`src/rtl/axi_rr_arbiter_2x1.sv`:
```
// Two-master to one-slave AXI arbiter with independent round-robin write (AW/W/B) and read (AR/R) paths.
// A grant is held from address acceptance until the response completes, so bursts never interleave.
module axi_rr_arbiter_2x1 #(
   parameter int unsigned ADDR_WIDTH = 32,
   parameter int unsigned DATA_WIDTH = 32,
   parameter int unsigned ID_WIDTH   = 4,
   localparam int unsigned AWP = ID_WIDTH + ADDR_WIDTH + 4 + 3 + 2,
   localparam int unsigned WP  = DATA_WIDTH + DATA_WIDTH / 8 + 1,
   localparam int unsigned RP  = DATA_WIDTH + 3
) (
   input  logic             clk,
   input  logic             rst,
   input  logic [1:0]       m_awvalid,
   output logic [1:0]       m_awready,
   input  logic [2*AWP-1:0] m_aw_pay,
   input  logic [1:0]       m_wvalid,
   output logic [1:0]       m_wready,
   input  logic [2*WP-1:0]  m_w_pay,
   output logic [1:0]       m_bvalid,
   input  logic [1:0]       m_bready,
   output logic [1:0]       m_bresp,
   input  logic [1:0]       m_arvalid,
   output logic [1:0]       m_arready,
   input  logic [2*AWP-1:0] m_ar_pay,
   output logic [1:0]       m_rvalid,
   input  logic [1:0]       m_rready,
   output logic [RP-1:0]    m_r_pay,
   output logic             s_awvalid,
   input  logic             s_awready,
   output logic [AWP-1:0]   s_aw_pay,
   output logic             s_wvalid,
   input  logic             s_wready,
   output logic [WP-1:0]    s_w_pay,
   input  logic             s_bvalid,
   output logic             s_bready,
   input  logic [1:0]       s_bresp,
   output logic             s_arvalid,
   input  logic             s_arready,
   output logic [AWP-1:0]   s_ar_pay,
   input  logic             s_rvalid,
   output logic             s_rready,
   input  logic [RP-1:0]    s_r_pay,
   output logic [1:0]       wr_grant,
   output logic [1:0]       rd_grant,
   output logic             wlast_err
);

   localparam int unsigned LEN_LSB = 5;

   typedef enum logic [1:0] {WR_IDLE = 2'd0, WR_ADDR = 2'd1, WR_DATA = 2'd2, WR_RESP = 2'd3} wr_state_t;
   typedef enum logic [1:0] {RD_IDLE = 2'd0, RD_ADDR = 2'd1, RD_DATA = 2'd2} rd_state_t;

   wr_state_t  wr_state, wr_state_nxt;
   rd_state_t  rd_state, rd_state_nxt;
   logic       wr_ptr, rd_ptr;
   logic [3:0] wr_len, wr_cnt;
   logic       wr_g, rd_g;
   logic       aw_hs, w_hs, b_hs, ar_hs, r_hs, w_last_beat;

   // Winning index: a lone requester wins, on contention the master that did not go last wins.
   function automatic logic rr_pick(input logic [1:0] req, input logic ptr);
      return (req == 2'b11) ? ~ptr : req[1];
   endfunction

   assign wr_g        = wr_grant[1];
   assign rd_g        = rd_grant[1];
   assign aw_hs       = s_awvalid & s_awready;
   assign w_hs        = s_wvalid & s_wready;
   assign b_hs        = s_bvalid & s_bready;
   assign ar_hs       = s_arvalid & s_arready;
   assign r_hs        = s_rvalid & s_rready;
   assign w_last_beat = (wr_cnt == wr_len);
   assign m_bresp     = s_bresp;
   assign m_r_pay     = s_r_pay;

   always_ff @(posedge clk or posedge rst) begin
      if (rst) wr_state <= WR_IDLE;
      else     wr_state <= wr_state_nxt;
   end

   always_comb begin
      wr_state_nxt = wr_state;
      case (wr_state)
         WR_IDLE: if (|m_awvalid)          wr_state_nxt = WR_ADDR;
         WR_ADDR: if (aw_hs)               wr_state_nxt = WR_DATA;
         WR_DATA: if (w_hs && w_last_beat) wr_state_nxt = WR_RESP;
         WR_RESP: if (b_hs)                wr_state_nxt = WR_IDLE;
         default:                          wr_state_nxt = WR_IDLE;
      endcase
   end

   // Write channel muxing driven by the registered grant.
   always_comb begin
      m_awready = 2'b00;
      m_wready  = 2'b00;
      m_bvalid  = 2'b00;
      s_awvalid = 1'b0;
      s_aw_pay  = '0;
      s_wvalid  = 1'b0;
      s_w_pay   = '0;
      s_bready  = 1'b0;
      case (wr_state)
         WR_ADDR: begin
            s_awvalid       = m_awvalid[wr_g];
            s_aw_pay        = wr_g ? m_aw_pay[2*AWP-1:AWP] : m_aw_pay[AWP-1:0];
            m_awready[wr_g] = s_awready;
         end
         WR_DATA: begin
            s_wvalid       = m_wvalid[wr_g];
            s_w_pay        = wr_g ? m_w_pay[2*WP-1:WP] : m_w_pay[WP-1:0];
            m_wready[wr_g] = s_wready;
         end
         WR_RESP: begin
            m_bvalid[wr_g] = s_bvalid;
            s_bready       = m_bready[wr_g];
         end
         default: ;
      endcase
   end

   // The burst ends on the beat count; wlast only feeds the sticky error flag.
   always_ff @(posedge clk or posedge rst) begin
      if (rst) begin
         wr_grant  <= 2'b00;
         wr_ptr    <= 1'b1;
         wr_len    <= 4'd0;
         wr_cnt    <= 4'd0;
         wlast_err <= 1'b0;
      end else begin
         case (wr_state)
            WR_IDLE: if (|m_awvalid) wr_grant <= rr_pick(m_awvalid, wr_ptr) ? 2'b10 : 2'b01;
            WR_ADDR: if (aw_hs) begin
               wr_len <= s_aw_pay[LEN_LSB +: 4];
               wr_cnt <= 4'd0;
            end
            WR_DATA: if (w_hs) begin
               wr_cnt <= wr_cnt + 4'd1;
               if (s_w_pay[0] != w_last_beat) wlast_err <= 1'b1;
            end
            WR_RESP: if (b_hs) begin
               wr_ptr   <= wr_g;
               wr_grant <= 2'b00;
            end
            default: ;
         endcase
      end
   end

   always_ff @(posedge clk or posedge rst) begin
      if (rst) rd_state <= RD_IDLE;
      else     rd_state <= rd_state_nxt;
   end

   always_comb begin
      rd_state_nxt = rd_state;
      case (rd_state)
         RD_IDLE: if (|m_arvalid)     rd_state_nxt = RD_ADDR;
         RD_ADDR: if (ar_hs)          rd_state_nxt = RD_DATA;
         RD_DATA: if (r_hs && s_r_pay[0]) rd_state_nxt = RD_IDLE;
         default:                     rd_state_nxt = RD_IDLE;
      endcase
   end

   always_comb begin
      m_arready = 2'b00;
      m_rvalid  = 2'b00;
      s_arvalid = 1'b0;
      s_ar_pay  = '0;
      s_rready  = 1'b0;
      case (rd_state)
         RD_ADDR: begin
            s_arvalid       = m_arvalid[rd_g];
            s_ar_pay        = rd_g ? m_ar_pay[2*AWP-1:AWP] : m_ar_pay[AWP-1:0];
            m_arready[rd_g] = s_arready;
         end
         RD_DATA: begin
            m_rvalid[rd_g] = s_rvalid;
            s_rready       = m_rready[rd_g];
         end
         default: ;
      endcase
   end

   always_ff @(posedge clk or posedge rst) begin
      if (rst) begin
         rd_grant <= 2'b00;
         rd_ptr   <= 1'b1;
      end else begin
         case (rd_state)
            RD_IDLE: if (|m_arvalid) rd_grant <= rr_pick(m_arvalid, rd_ptr) ? 2'b10 : 2'b01;
            RD_DATA: if (r_hs && s_r_pay[0]) begin
               rd_ptr   <= rd_g;
               rd_grant <= 2'b00;
            end
            default: ;
         endcase
      end
   end

endmodule

```
`config.mk`:
```
export PLATFORM = asap7
export DESIGN_NAME = axi_rr_arbiter_2x1
export DESIGN_NICKNAME = d
export VERILOG_FILES = /design/src/rtl/axi_rr_arbiter_2x1.sv
export SDC_FILE = /design/constraint.sdc
export NUM_CORES = 1
export LEC_CHECK = 0
export ABC_AREA = 1
export BUFFER_PORTS_ARGS = -buffer_cell BUFx2_ASAP7_75t_R
export CAP_MARGIN = 20
export CORE_AREA = 1 1 15.8 16
export CORNER = TC
export CTS_BUF_LIST = BUFx8_ASAP7_75t_R
export DETAILED_ROUTE_END_ITERATION = 10
export DIE_AREA = 0 0 16.8 17
export PLACE_DENSITY_LB_ADDON = 0.2
export SKIP_LAST_GASP = 1
export SYNTH_ARGS = -nofsm -noshare
export SYNTH_HDL_FRONTEND = slang
export SYNTH_SLANG_ARGS = --single-unit
```
`constraint.sdc`:
```
# times in ps, capacitances in fF
create_clock -name clk -period 270 [get_ports clk]
set_input_delay 13.5 -clock clk [delete_from_list [all_inputs] [get_ports clk]]
set_output_delay 13.5 -clock clk [all_outputs]
set_load 10 [all_outputs]
```
==> reports/qor.txt, run 1 <==
Peak VDD IR: 9.51 mV
DRT iter0 DRCs: 134
Number of synthesized register bits: 19
Worst Hold Path Cells: 3
Hold_sp: s_bvalid
PnR Total Power: 3.16 mW
Final worst slack: -12.0 ps
Routed Antenna Nets: 0
Reg-to-reg startpoint: wr_state[0]$_DFFE_PP0P_
H-Tree Depth: 1
Vias in the first global route: 6,102
Failing checks: negative setup slack
Avg Cell Area, Syn: 0.104 um2
LEAKAGE: 102 nW
R2R depth: 9
Vias: 6,446
WHS Endpoint: wr_ptr$_DFFE_PP1P_
Yosys warns: 1
DRC: 0
Setup Viol. Count Final: 105
GRT Total Usage: 9.22%
Via density per instance: 6.40
Die height: 17 um
Clk root buf: BUFx8
Max Cap Viol: 0
Starting density of the core: 23.4%
Fin. Hold Viols: 0
Hpwl dp: 1.94 mm
Slew Limit Headroom: 58.5%
Pre-antenna DRT Iters: 4
CP endpoint kind: primary output
DR WL/cell: 2.35 um
Worst skew pair latency: 44 ps
Nets@finish: 1,206
Worst reg2reg path endpoint: wr_cnt[3]$_DFFE_PP0P_
RSZ-0062 raised after global routing: true
Mapped Area: 51.2 um2
Share of cells above drive strength 1: 83.8%
CTS tree: built
Num rows: 55
Grt ovf: 0
Fin crit share: 104%
Die area: 286 um2
Critical Path RT: 257 ps
Final Core Density: 42.6%
Fmax: 3550 MHz
Critical Path Start Type: register
Netlist cell types: 24
Post-synthesis cell count: 490
WP data arrival: 269 ps
Dpl cells: 977
PwrDens: 34,000 mW/mm2
Number of diodes: 0
Clock Skews: 1.55 ps
Core Region: 219 um2
Largest net degree at the start of global routing: 72
Non-Filler Instances: 1,007
Worst-case clock buffer depth: 2
Worst slew pin tran: 133 ps
PortBufs: 419
Area grow syn2layout: 82.0%
Clock slew at reported path FFs: 15 ps
CTS Sinks: 19
Critical path peak fanout: 6
Register area share after synthesis: 14.1%
# IOs: 492
Routed wire length: 2.37 mm
Final slew viol count: 0
First-pass GRT wire length: 3.34 mm
Tmin final: 282 ps
Outcome: complete, but fails checks
Worst min path class: primary input to register
GPL Wtd Cong: 0.611
Worst reg2reg setup slack: 3 ps
Total CTS buffers: 3
Crit path kind: register to primary output
Die span in x: 16.8 um
layer usage:
| metal | wire length, um | vias up | global-route usage, % | part of all wire [%] |
|---|---|---|---|---|
| M1 | - | 2464 | - | - |
| M2 | 739 | 3151 | 17.2 | 31 |
| M3 | 972 | 585 | 16.3 | 41 |
| M4 | 451 | 206 | 7.84 | 19 |
| M5 | 187 | 40 | 3.98 | 7.9 |
| M6 | 16 | 0 | 0.787 | 0.68 |
| M7 | 0 | - | 0 | 0 |
what timing repair did:
action,in CTS,in global routing
endpoints found under the hold margin,5,0
pin swaps,2,4
resized for setup,264,94
gates cloned,7,4
setup buffers,9,4
hold buffers,2,0
endpoints found under the setup margin,137,133
critical path: stages (launching register included):
cell and delay [ps]:
DFFASRHQNx1 81, NOR2x2 32, BUFx3 30, OA21x2 23, OA21x2 23, BUFx3 31
cell usage in the layout (no fill, tap or decap):
| master | count |
|---|---|
| INVx4 | 1 |
| OR3x1 | 3 |
| AND3x1 | 12 |
| DFFASRHQNx1 | 19 |
| BUFx4f | 29 |
| BUFx10 | 2 |
| OR4x1 | 1 |
| BUFx2 | 283 |
| NOR2x1 | 13 |
| XOR2x2 | 5 |
| OA211x2 | 2 |
| BUFx12f | 3 |
| INVx2 | 3 |
| AND2x2 | 7 |
| BUFx6f | 85 |
| BUFx8 | 3 |
| INVx3 | 2 |
| NAND2x1 | 19 |
| OA21x2 | 255 |
| AO21x1 | 14 |
| OAI21x1 | 11 |
| NAND2x2 | 3 |
| AND4x1 | 1 |
| AOI21x1 | 7 |
| TIEHIx1 | 19 |
| INVx1 | 24 |
| NOR3x1 | 2 |
| NOR2x2 | 4 |
| BUFx3 | 65 |
cells by family (layout without fill, tap and decap cells):
group | Yosys count | after routing | share of synthesized area [%]
DFF | 19 | 19 | 14.1
and+or+nand+nor | 65 | 65 | 11.9
AOI/OAI and AO/OA | 289 | 289 | 57.8
xor gates and xnor gates | 5 | 5 | 1.57
buffers and inverters | 111 | 500 | 14.6
other | 1 | 19 | 0.0854
through the flow:
step / setup WS (ps) / hold WS (ps) / setup TNS (ps) / instance area (um2)
final: -12.0 / 5.74 / -699 / 93.2
after global routing: -19.0 / 5.24 / -1643 / 93.2
after CTS: -13.2 / 4.40 / -721 / 89.8
after detailed placement: 19.8 / 27.2 / 0 / 82.0
after global placement: 21.2 / 27.2 / 0 / 82.0
after floorplan: -4.69 / 22.2 / -13.7 / 52.0
power by group:
part / total, mW / switching [mW] / internal, mW
Sequential: 0.157 / 0.0335 / 0.124
Clock: 0.0658 / 0.0273 / 0.0385
Combinational: 2.94 / 1.65 / 1.29
state kept, by name, indices dropped and copies added (netlist names):
signal     flops
wr_cnt         4
rd_ptr         1
wr_grant       2
wr_len         4
wr_state       2
rd_state       2
rd_grant       2
wr_ptr         1
wlast_err      1
Yosys cell counts:
library cell	instances	share of area, %
TIEHIx1	1	0.085
NAND2x1	19	3.2
AND4x1	1	0.20
NOR2x2	1	0.28
XOR2x2	5	1.6
OAI21x1	11	2.5
INVx2	2	0.23
AND2x2	7	1.2
NOR2x1	16	2.7
OR4x1	1	0.20
NOR3x1	2	0.63
OA21x2	255	51
BUFx6f	1	0.28
AO21x1	14	2.4
DFFASRHQNx1	19	14
BUFx3	4	0.68
AOI21x1	7	1.6
NAND2x2	3	0.85
OR3x1	3	0.51
BUFx2	77	11
OA211x2	2	0.46
INVx3	2	0.28
INVx1	25	2.1
AND3x1	12	2.1
area by class of cell:
class,count,area [um2]
tie,19,0.831
timing repair buffer,467,43.3
inverter,29,1.41
sequential,19,7.20
clock buffer,3,0.525
fill,1184,126
multi-input combinational,359,36.7
tap,110,3.21
clock inverter,1,0.0437
worst max path at each step:
stage	startpoint	slack (ps)	endpoint
3_5_place_dp	wr_state[0]$_DFFE_PP0P_	20	s_aw_pay[3]
5_1_grt	wr_state[0]$_DFFE_PP0P_	-19	s_aw_pay[8]
6_report	wr_state[0]$_DFFE_PP0P_	-12	s_aw_pay[8]
3_3_place_gp	wr_state[0]$_DFFE_PP0P_	21	s_aw_pay[12]
4_1_cts	wr_state[0]$_DFFE_PP0P_	-13	s_aw_pay[8]
2_1_floorplan	wr_state[0]$_DFFE_PP0P_	-5	wr_cnt[2]$_DFFE_PP0P_
(Power assumes the default switching activity.)
==> run 2: changes to the inputs <==
Settings changed: SETUP_SLACK_MARGIN from default to 50.0.
==> run 2 against run 1 <==
The flow still finishes with violations (negative setup slack). Final area rose by 11%. Hold slack worse by 0.48 ps. Via count rose by 8.1%. Power grew 12%. Critical path depth unchanged. Non-clock buffer count rose by 40. Largest cell class unchanged. Largest power group unchanged.
==> reports/qor.txt, run 2 (same netlist as run 1, synthesis figures left out) <==
Outcome: complete, but fails checks
Failing checks: negative setup slack
Dpl cells: 980
Family with the most delay on the worst path: buffers and inverters
Post-route M2 wirelength: 979 um
Vias in the first global route: 6,575
Reg-to-reg startpoint: wr_grant[1]$_DFFE_PP0P_
Regs by FF count: wr_cnt (4), wr_len (4)
Slew Limit Headroom: 61.8%
Core Region: 219 um2
Via density per instance: 6.66
Worst hold slack: 5.26 ps
R2R depth: 9
Non-Filler Instances: 1,047
Fmax: 3490 MHz
H-Tree Depth: 1
Routed Antenna Nets: 0
Worst skew pair latency: 45 ps
Final worst slack: -16.2 ps
Crit path capture: s_aw_pay[27]
Grt ovf: 0
DRC: 0
Fin. Hold Viols: 0
PwrDens: 34,100 mW/mm2
Fin crit share: 106%
GRT Total Usage: 11.2%
Bufs and invs on worst path: 4
Fillers: 1,112
Wire length on M4: 560 um
Post-route setup TNS: -519 ps
Setup Viol. Count Final: 86
Max Cap Viol: 0
Worst-case clock buffer depth: 2
Worst min path class: primary input to register
Critical Path Start Type: register
Vias: 6,970
Worst path depth: 5
Share of cells above drive strength 1: 86.6%
M3 wire length: 1.06 mm
Final Core Density: 47.4%
PortBufs: 419
Critical path peak fanout: 24
Tmin final: 286 ps
Starting density of the core: 23.4%
Nets@finish: 1,246
Crit-path cells: INVx2 > BUFx6f > BUFx16f > OA21x2 > BUFx3
Worst Setup SP: wr_grant[1]$_DFFE_PP0P_
RSZ-0062 raised after global routing: true
DR WL/cell: 2.75 um
Worst reg2reg path endpoint: wr_state[0]$_DFFE_PP0P_
Final slew viol count: 0
Num rows: 55
# IOs: 492
Clock slew at reported path FFs: 16 ps
Pre-antenna DRT Iters: 4
Peak VDD IR: 10.7 mV
Die height: 17 um
First-pass GRT wire length: 3.97 mm
Die span in x: 16.8 um
Commonest cells after routing, fill and taps aside: 278 x BUFx2, 255 x OA21x2, 128 x BUFx6f
GPL Wtd Cong: 0.611
Clk root buf: BUFx8
Slowest CP cell: DFFASRHQNx1
CTS Sinks: 19
LEAKAGE: 123 nW
Worst reg2reg setup slack: 6 ps
CP endpoint kind: primary output
WP data arrival: 273 ps
Hpwl dp: 2.23 mm
DRT iter0 DRCs: 100
Area grow syn2layout: 103%
Crit path kind: register to primary output
Commonest non-fill, non-tap cell in the layout: BUFx2
Worst slew pin tran: 122 ps
Pre-CTS WS: 8.68 ps
Largest net degree at the start of global routing: 40
CTS tree: built
Routed wire length: 2.88 mm
Die area: 286 um2
Critical Path RT: 257 ps
Total CTS buffers: 3
Max incr delay on CP: 75 ps
Number of diodes: 0
Clock Skews: 1.77 ps
run 2: cell count changes in the layout (fill, tap and decap cells not counted), moves of 6 or more:
cell,delta
NAND2x1,-6
BUFx12f,+16
NAND2x2,+6
BUFx3,-20
BUFx6f,+43
AND3x1,-7
run 2: cell type report:
cell class                      instances  area, um2  share of cell area [%]
Sequential cell                        19       7.20                    6.94
Tie cell                               19      0.831                   0.801
Inverter                               29       1.52                    1.46
Clock buffer                            3      0.525                   0.506
Clock inverter                          1     0.0583                  0.0562
Timing Repair Buffer                  507       52.5                    50.6
Tap cell                              110       3.21                    3.09
Multi-Input combinational cell        359       37.8                    36.5
run 2: worst register-to-register path: cells and delay by family, from the launching register on:
family	cells	stage delay (ps)
AO/OA/AOI/OAI	3	48
buffers and inverters	3	81
flip-flops	1	75
AND/OR/NAND/NOR	3	44
run 2: stage by stage:
step / instance area, um2 / power (mW)
CTS: 98.0 / 3.34
global placement: 83.1 / 2.73
detailed placement: 83.1 / 2.73
floorplan: 53.4 / 2.31
finish: 104 / 3.54
global route: 104 / 3.62
run 2: routing by layer:
layer	GRT usage [%]	vias up	part of all wire, %
M7	0	-	0
M6	0.284	0	0.17
M2	23.4	3473	34
M3	18.3	694	37
M5	5.97	24	9.5
M4	8.41	235	19
M1	-	2544	-
run 2: power breakdown:
part	internal (mW)	total, mW	switching, mW
clock	0.0388	0.0680	0.0292
sequential	0.123	0.155	0.0320
combinational	1.54	3.32	1.77
run 2: how the worst min path moves through the flow:
stage	to	startpoint	slack (ps)	cells past startpoint
6_report	wr_cnt[1]$_DFFE_PP0P_	s_awready	5	4
5_1_grt	wr_cnt[1]$_DFFE_PP0P_	s_awready	5	4
3_3_place_gp	m_r_pay[13]	s_r_pay[13]	27	0
2_1_floorplan	rd_state[1]$_DFFE_PP0P_	s_arready	22	2
3_5_place_dp	m_r_pay[13]	s_r_pay[13]	27	0
4_1_cts	wr_ptr$_DFFE_PP1P_	s_bvalid	6	3
run 2: repair_timing:
action,in CTS,in global routing
setup endpoints to repair,163,163
gates resized for setup,391,97
hold endpoints to repair,11,0
hold buffers,2,0
cloned,16,5
pin swaps,7,18
setup buffers,27,13
==> run 3: changes to the inputs <==
==> constraint.sdc (replaced) <==
# times in ps, capacitances in fF
create_clock -name clk -period 270 [get_ports clk]
set_input_delay 27 -clock clk [delete_from_list [all_inputs] [get_ports clk]]
set_output_delay 27 -clock clk [all_outputs]
set_load 10 [all_outputs]
==> run 3 against run 2 <==
Clock power is 3.2% lower. Critical endpoint is now s_aw_pay[20]. Critical path depth is 1 higher. Hold slack better by 5.5 ps. First-iteration DRC count is 55% lower. The run still ends with negative setup slack unresolved. Combinational power is 2% lower.
==> reports/qor.txt, run 3 (same netlist as run 1, synthesis figures left out) <==
Outcome: complete, but fails checks
Failing checks: negative setup slack
Routed wire length: 2.58 mm
DR WL/cell: 2.47 um
Final Cell Area: 103 um2
Regs by FF count: wr_cnt (4), wr_len (4)
Critical path peak fanout: 16
Largest net degree at the start of global routing: 32
Worst hold slack: 10.8 ps
Vias: 6,709
Max Cap Viol: 0
DRC: 0
Fmax: 3390 MHz
Fin. Hold Viols: 0
Crit path kind: register to primary output
Fin crit share: 109%
Routed Antenna Nets: 0
Core Region: 219 um2
WP data arrival: 268 ps
Worst-case clock buffer depth: 2
# IOs: 492
GPL Wtd Cong: 0.675
Clock slew at reported path FFs: 15 ps
Setup Viol. Count Final: 136
Placed inst area: 83.9 um2
Pre-antenna DRT Iters: 5
Via density per instance: 6.43
RSZ-0062 raised after global routing: true
Critical Path Start Type: register
CP endpoint kind: primary output
LEAKAGE: 121 nW
Bufs and invs on worst path: 5
Nets@finish: 1,243
PnR Total Power: 3.48 mW
Crit-path cells: INVx2 > BUFx6f > BUFx12f > BUFx6f > OA21x2 > BUFx3
Clk root buf: BUFx8
Area grow syn2layout: 100%
First-pass GRT wire length: 3.64 mm
Critical Path RT: 243 ps
Share of cells above drive strength 1: 86.4%
Worst min path class: primary input to async pin
Die area: 286 um2
CTS tree: built
Num rows: 55
Die height: 17 um
Hpwl dp: 2.00 mm
Clock Skews: 1.64 ps
Slew Limit Headroom: 59.8%
H-Tree Depth: 1
Max incr delay on CP: 71 ps
Vias in the first global route: 6,610
Pre-CTS WS: 13.3 ps
Worst slew pin tran: 129 ps
Most used cell, CP: BUFx6f
Die span in x: 16.8 um
Grt ovf: 0
DRT iter0 DRCs: 45
Starting density of the core: 23.4%
Final worst slack: -25.1 ps
PwrDens: 33,900 mW/mm2
Post-route setup TNS: -2186 ps
Slowest CP cell: DFFASRHQNx1
Worst skew pair latency: 45 ps
GRT Total Usage: 10.2%
Family with the most delay on the worst path: buffers and inverters
CTS Sinks: 19
Total CTS buffers: 3
Number of diodes: 0
Tmin final: 295 ps
PortBufs: 419
Peak VDD IR: 10.3 mV
Commonest non-fill, non-tap cell in the layout: BUFx2
Commonest cells after routing, fill and taps aside: 276 x BUFx2, 255 x OA21x2, 132 x BUFx6f
Final slew viol count: 0
run 3: changes by cell type in the layout (fill, tap and decap cells not counted), moves of 2 or more:
cell,previous run,this run
NAND2x1,13,15
BUFx6f,128,132
BUFx2,278,276
BUFx3,45,56
BUFx4f,32,22
BUFx12f,19,15
AND3x1,5,3
AND3x4,5,7
NAND2x2,9,7
INVx5,0,2
run 3: final timing paths:
path	cells after the start	slack, ps	start	end
worst max-delay path	6	-25	wr_grant[1]$_DFFE_PP0P_	s_aw_pay[20]
worst min-delay path	2	11	rst	rd_state[0]$_DFFE_PP0P_
worst max register to register	10	4	wr_grant[1]$_DFFE_PP0P_	wr_state[0]$_DFFE_PP0P_
worst min register to register	1	55	wlast_err$_DFFE_PP0P_	wlast_err$_DFFE_PP0P_
max in group asynchronous	3	184	rst	wr_len[1]$_DFFE_PP0P_
min in group clk	3	12	s_arready	rd_state[1]$_DFFE_PP0P_
run 3: power by group:
part	total (mW)	switching (mW)	internal, mW
sequential	0.153	0.0296	0.124
clock	0.0658	0.0273	0.0385
combinational	3.26	1.75	1.52
run 3: area by class of cell:
class	instances	area (um2)
clock buffer	3	0.525
sequential	19	7.20
multi-input combinational	360	38.2
timing repair buffer	503	51.1
tap	110	3.21
tie	19	0.831
fill	1092	116
clock inverter	1	0.0437
inverter	29	1.56
run 3: what timing repair did:
item | in CTS | in global routing
cloned | 17 | 2
endpoints found under the setup margin | 163 | 163
setup buffers | 28 | 9
hold endpoints to repair | 0 | 0
hold buffers | 0 | 0
pin swaps | 14 | 15
gates resized for setup | 408 | 68
run 3: layer usage:
| layer | track usage (%) | wire (um) |
|---|---|---|
| M5 | 4.04 | 182 |
| M4 | 8.90 | 531 |
| M7 | 0 | 0 |
| M3 | 20.4 | 1140 |
| M2 | 16.6 | 718 |
| M6 | 0.416 | 9 |
run 3: through the flow:
stage / utilization (%) / cells
after global placement: 38.3 / 984
after CTS: 45.4 / 1033
after detailed placement: 38.3 / 984
after global routing: 46.9 / 1044
final: 46.9 / 1044
after floorplan: - / 508
